`src/rtl/me_pkg.sv`:
```
// Shared motion-estimation constants for the SAD producer and compare_22bit.
package me_pkg;

  localparam int PIX_W      = 8;
  localparam int SAD_W      = 22;
  localparam int N_CAND     = 16;
  localparam int BLK_PIXELS = 256;
  localparam int CNT_W      = 8;

  // True when a block of worst-case differences still fits in the accumulator.
  function automatic bit sad_fits(input int pix_w, input int sad_w, input int blk);
    longint max_sum;
    max_sum = longint'(blk) * ((longint'(1) << pix_w) - longint'(1));
    return max_sum < (longint'(1) << sad_w);
  endfunction

  // True when the pixel counter can reach the last pixel index.
  function automatic bit cnt_fits(input int cnt_w, input int blk);
    return longint'(blk - 1) < (longint'(1) << cnt_w);
  endfunction

endpackage

```
`src/rtl/sad_lane.sv`:
```
// One SAD candidate lane: absolute difference, running accumulator and the
// output register that holds the finished block SAD.
module sad_lane #(
  parameter int PIX_W = me_pkg::PIX_W,
  parameter int SAD_W = me_pkg::SAD_W
) (
  input  logic             clk,
  input  logic             rst,
  input  logic             acc_clr,
  input  logic             acc_en,
  input  logic             load,
  input  logic [PIX_W-1:0] cur_pix,
  input  logic [PIX_W-1:0] ref_pix,
  output logic [SAD_W-1:0] sad
);

  logic [SAD_W-1:0] acc;
  logic [PIX_W-1:0] diff;
  logic [SAD_W-1:0] sum;

  // Absolute difference, zero-extended and added to the running total.
  always_comb begin
    diff = (cur_pix > ref_pix) ? (cur_pix - ref_pix) : (ref_pix - cur_pix);
    sum  = acc + SAD_W'(diff);
  end

  // Accumulator clears on abort or block end; the output register captures the final sum.
  always_ff @(posedge clk) begin
    // NOTE: non-blocking assignments so acc and sad both update from pre-edge values.
    if (rst) begin
      acc <= '0;
      // NOTE: the output register is reset too, so the bus reads zero until a block completes.
      sad <= '0;
    end else begin
      if (acc_clr)
        acc <= '0;
      else if (acc_en)
        acc <= sum;
      if (load)
        sad <= sum;
    end
  end

endmodule

```
`src/rtl/sad_array16.sv`:
```
// 16-lane SAD producer: accumulates |cur - ref| per candidate over one block
// and presents the finished SADs on a held-stable valid/ready output.
module sad_array16 #(
  parameter int PIX_W      = me_pkg::PIX_W,
  parameter int SAD_W      = me_pkg::SAD_W,
  parameter int BLK_PIXELS = me_pkg::BLK_PIXELS,
  parameter int CNT_W      = me_pkg::CNT_W
) (
  input  logic                             clk,
  input  logic                             rst,
  input  logic                             blk_clr,
  input  logic                             pix_valid,
  output logic                             pix_ready,
  input  logic [PIX_W-1:0]                 cur_pix,
  input  logic [me_pkg::N_CAND*PIX_W-1:0]  ref_pix,
  output logic [CNT_W-1:0]                 pix_idx,
  output logic                             sad_valid,
  input  logic                             sad_ready,
  output logic [SAD_W-1:0]                 sad_out0,
  output logic [SAD_W-1:0]                 sad_out1,
  output logic [SAD_W-1:0]                 sad_out2,
  output logic [SAD_W-1:0]                 sad_out3,
  output logic [SAD_W-1:0]                 sad_out4,
  output logic [SAD_W-1:0]                 sad_out5,
  output logic [SAD_W-1:0]                 sad_out6,
  output logic [SAD_W-1:0]                 sad_out7,
  output logic [SAD_W-1:0]                 sad_out8,
  output logic [SAD_W-1:0]                 sad_out9,
  output logic [SAD_W-1:0]                 sad_out10,
  output logic [SAD_W-1:0]                 sad_out11,
  output logic [SAD_W-1:0]                 sad_out12,
  output logic [SAD_W-1:0]                 sad_out13,
  output logic [SAD_W-1:0]                 sad_out14,
  output logic [SAD_W-1:0]                 sad_out15
);

  import me_pkg::*;

  // Refuse to build a configuration that could overflow or cannot count a block.
  if (!sad_fits(PIX_W, SAD_W, BLK_PIXELS)) begin : g_sad_width_check
    $error("sad_array16: BLK_PIXELS*(2^PIX_W-1) does not fit in SAD_W bits");
  end
  if (!cnt_fits(CNT_W, BLK_PIXELS)) begin : g_cnt_width_check
    $error("sad_array16: CNT_W cannot hold BLK_PIXELS-1");
  end

  localparam logic [CNT_W-1:0] LAST_IDX = CNT_W'(BLK_PIXELS - 1);

  logic             is_last;
  logic             accept;
  logic             last_accept;
  logic             load;
  logic [SAD_W-1:0] sad [N_CAND];

  // Handshake decode: only the last pixel of a block waits for the consumer.
  always_comb begin
    is_last     = (pix_idx == LAST_IDX);
    pix_ready   = !(is_last && sad_valid && !sad_ready);
    accept      = pix_valid && pix_ready;
    last_accept = accept && is_last;
    load        = last_accept && !blk_clr;
  end

  // Pixel counter and result-valid flag; an abort on the last pixel suppresses the result.
  always_ff @(posedge clk) begin
    if (rst) begin
      pix_idx   <= '0;
      sad_valid <= 1'b0;
    end else begin
      if (blk_clr || last_accept)
        pix_idx <= '0;
      else if (accept)
        pix_idx <= pix_idx + CNT_W'(1);

      if (load)
        sad_valid <= 1'b1;
      else if (sad_ready)
        sad_valid <= 1'b0;
    end
  end

  for (genvar k = 0; k < N_CAND; k++) begin : g_lane
    sad_lane #(
      .PIX_W (PIX_W),
      .SAD_W (SAD_W)
    ) u_lane (
      .clk     (clk),
      .rst     (rst),
      .acc_clr (blk_clr || last_accept),
      .acc_en  (accept),
      .load    (load),
      .cur_pix (cur_pix),
      .ref_pix (ref_pix[k*PIX_W +: PIX_W]),
      .sad     (sad[k])
    );
  end

  assign sad_out0  = sad[0];
  assign sad_out1  = sad[1];
  assign sad_out2  = sad[2];
  assign sad_out3  = sad[3];
  assign sad_out4  = sad[4];
  assign sad_out5  = sad[5];
  assign sad_out6  = sad[6];
  assign sad_out7  = sad[7];
  assign sad_out8  = sad[8];
  assign sad_out9  = sad[9];
  assign sad_out10 = sad[10];
  assign sad_out11 = sad[11];
  assign sad_out12 = sad[12];
  assign sad_out13 = sad[13];
  assign sad_out14 = sad[14];
  assign sad_out15 = sad[15];

endmodule

```
`config.mk`:
```
export PLATFORM = asap7
export DESIGN_NAME = sad_array16
export DESIGN_NICKNAME = d
export VERILOG_FILES = /design/src/rtl/me_pkg.sv /design/src/rtl/sad_lane.sv /design/src/rtl/sad_array16.sv
export SDC_FILE = /design/constraint.sdc
export NUM_CORES = 2
export LEC_CHECK = 0
export ABC_CLOCK_PERIOD_IN_PS = 1582
export BUFFER_PORTS_ARGS = -buffer_cell BUFx2_ASAP7_75t_R
export CAP_MARGIN = 10
export CORE_AREA = 0.8 0.8 40.8 41
export CORNER = TC
export DETAILED_ROUTE_END_ITERATION = 10
export DIE_AREA = 0 0 41.6 41.8
export PLACE_DENSITY = 0.81
export RECOVER_POWER = 25
export SYNTH_ARGS = -nofsm -noshare
export SYNTH_HDL_FRONTEND = slang
export SYNTH_HIERARCHICAL = 1
export SYNTH_MINIMUM_KEEP_SIZE = 0
export SYNTH_SLANG_ARGS = --single-unit
```
`constraint.sdc`:
```
# times in ps, capacitances in fF
create_clock -name clk -period 1582 [get_ports clk]
set_input_delay 316.4 -clock clk [delete_from_list [all_inputs] [get_ports clk]]
set_output_delay 316.4 -clock clk [all_outputs]
set_load 5 [all_outputs]
```
==> results.cfg <==
[min_path]
hold_class = register to register

[floorplan]
rows = 148
ios = 503
die_h_um = 41.80
start_util_pct = 59.53
dieArea_um2 = 1739
die_w_um = 41.60
coreArea_um2 = 1597

[timing]
period_share_pct = 62.11
fmax_mhz = 1018
hold_viol = 0
finalMaxSlewViolations = 0
worst_clock_skew_ps = 11.73
rsz0062_at_grt = false
relSlewSlack_pct = 0.3381
setup_violations = 0
setup_tns_ps = 0
fin_crit_ps = 982.7
worst_pin_slew_ps = 318.9
holdWs_ps = 68.27

[layout]
final_cell_area_um2 = 977.5
layout_common_cells = 1,147 x INVx1, 713 x DFFHQNx1, 639 x OR3x1
drive_above_1_share_pct = 31.50
layout_commonest_cell = INVx1
nets = 8501
synthToLayoutAreaGrowth_pct = 2.827
antennaDiodeCount = 0

[grt]
grt-ovfl-total = 0
grt_pass1_wl_um = 32820
busiest_layer = M2
grt_max_degree = 120
m3_usage_pct = 29.25
grtUsagem4_pct = 3.288
use_m2_pct = 31.78
grt_pass1_vias = 66590
grt.total_usage_pct = 13.92

[cts]
clk_path_buf_depth = 3
cts_tree = done
ctsHoldBuffers = 0
path_clk_slew_ps = 17
clock-root-buffer = BUFx8
htreeDepth = 2
cts.repair.resized = 0
clock-sinks = 713
clock_latency_ps = 104
post-cts-setup-buffers = 0
cts_made_buffers = 42

[critical_path]
critPathKind = input pin to register
cp_max_fo = 32
critPathRequiredTime_ps = 1668
cp-start-kind = input pin
end_kind = register
cp_data_arrival_time_ps = 1068

[synthesis]
ys_seq_area_share_pct = 21.87
synth_top_area_share_pct = 21.87
netlist_area_um2 = 950.6
synthArstFlopShare_pct = 0
ys.flop_type = DFFHQNx1
syn_inst = 8178
yosysWarnings = 48
synth_seq_cells = 713
synth.area.top_cells = DFFHQNx1 22%, OR3x1 5.9%, NAND2x1 5.7%, AND3x1 5.6%, INVx1 5.3%
synth_cell_types = 54
syn_nets = 8367
synth.largest_area_cell = DFFHQNx1
syn_area_per_cell_um2 = 0.1162

[detailed_routing]
ant_nets = 0
drtIter0Drc = 1820
wl_per_cell_um = 2.417
routed-via-count = 74690
drt_pass1_iterations = 6
via_per_inst = 8.572
drt-total-wl_um = 21060
post-route-drc-count = 0

[place]
dpl_cell_area_um2 = 959.3
portBuffers = 502
dpl.hpwl_um = 15930
gp_congestion = 0.6145

[pwr]
power.density_nw_per_um2 = 1569
p_leak_nw = 884.4
ir_drop_uv = 972.3

[outcome]
status = complete, no violations

[flow_run]
cap_viol_max_count = 0
-- state kept, by name, summed over array words and instances, names as in the netlist --
signal and flops:
sad_valid 1, g_lane.u_lane/sad 352, g_lane.u_lane/acc 352, pix_idx 8
-- power by group --
part / switching, mW / internal, mW / total (mW)
sequential: 0.00897 / 0.544 / 0.553
combinational: 0.310 / 0.242 / 0.553
clock: 0.200 / 0.227 / 0.427
-- per-stage QoR --
| step | utilization (%) | instances | setup WS, ps | total power, mW |
|---|---|---|---|---|
| 6_report | 61.21 | 8713 | 599.3 | 1.533 |
| 5_1_grt | 61.21 | 8713 | 577.2 | 1.573 |
| 4_1_cts | 61.21 | 8713 | 620.9 | 1.532 |
| 3_5_place_dp | 60.07 | 8639 | 507.5 | 1.120 |
| 3_3_place_gp | 60.07 | 8639 | 516.5 | 1.113 |
| 2_1_floorplan | - | 8178 | 757.6 | 1.081 |
-- cell families after synthesis --
logic type,count (synthesis),synth area share [%]
compound gates,1853,24.21
buf+inv,1587,9.717
simple gates,3370,33.38
flops,713,21.87
fa+ha+maj,197,3.088
xor+xnor,458,7.733
-- per-layer routing --
| layer | wire length (µm) | part of all wire, % |
|---|---|---|
| M2 | 7272 | 35 |
| M5 | 770 | 3.7 |
| M7 | 0 | 0 |
| M4 | 2536 | 12 |
| M3 | 10480 | 50 |
| M6 | 0 | 0 |
-- worst max-delay path, stage by stage --
cell and delay [ps]:
BUFx2 52, BUFx3 76, INVx1 52, AND2x2 37, FAx1 32, OR2x2 31, MAJx2 32, AND3x1 28
OA31x2 50, NAND2x1 15, OA21x2 22, FAx1 29, OA21x2 30, OA31x2 30, AO221x1 66, AND3x1 54
AND5x1 45, OR3x1 18
-- synthesized netlist by cell type, types with 37 or more instances --
master and number:
NOR3x1 37, OA211x2 266, NAND2x1 621, AND4x1 207
BUFx2 260, BUFx6f 78, AO211x2 63, MAJx2 149
OR2x2 142, OR3x1 639, AND2x2 352, AO21x1 415
OAI21x1 139, INVx1 1147, DFFHQNx1 713, AO31x2 85
BUFx3 71, AOI211x1 41, AO32x1 98, AND5x1 166
NOR2x1 304, XNOR2x2 299, NAND3x1 59, OA31x2 54
XOR2x2 155, FAx1 48, OA21x2 343, AOI21x1 172
AND3x1 605, AO221x1 84, OR4x1 172
-- area by class of cell --
type	instances	area [µm²]
clock buffers	68	17.13
repair buffers	530	40.04
inverters	1147	50.17
flip-flops and latches	713	207.9
clock inverters	6	1.064
multi-input cells	5878	650.3
fillers	8393	619.3
well taps	371	10.82
-- worst paths after layout --
| kind | start | endpoint | slack (ps) | cells past startpoint |
|---|---|---|---|---|
| worst min-delay path | g_lane[9].u_lane/sad[11]$_SDFFE_PP0P_ | g_lane[9].u_lane/sad[11]$_SDFFE_PP0P_ | 68 | 2 |
| worst max register to register | pix_idx[5]$_SDFFE_PP0P_ | g_lane[8].u_lane/sad[13]$_SDFFE_PP0P_ | 916 | 9 |
| worst max-delay path | cur_pix[0] | g_lane[13].u_lane/sad[21]$_SDFFE_PP0P_ | 599 | 18 |
| worst min register to register | g_lane[9].u_lane/sad[11]$_SDFFE_PP0P_ | g_lane[9].u_lane/sad[11]$_SDFFE_PP0P_ | 68 | 2 |
No activity file was read; power rests on OpenSTA's default activity.
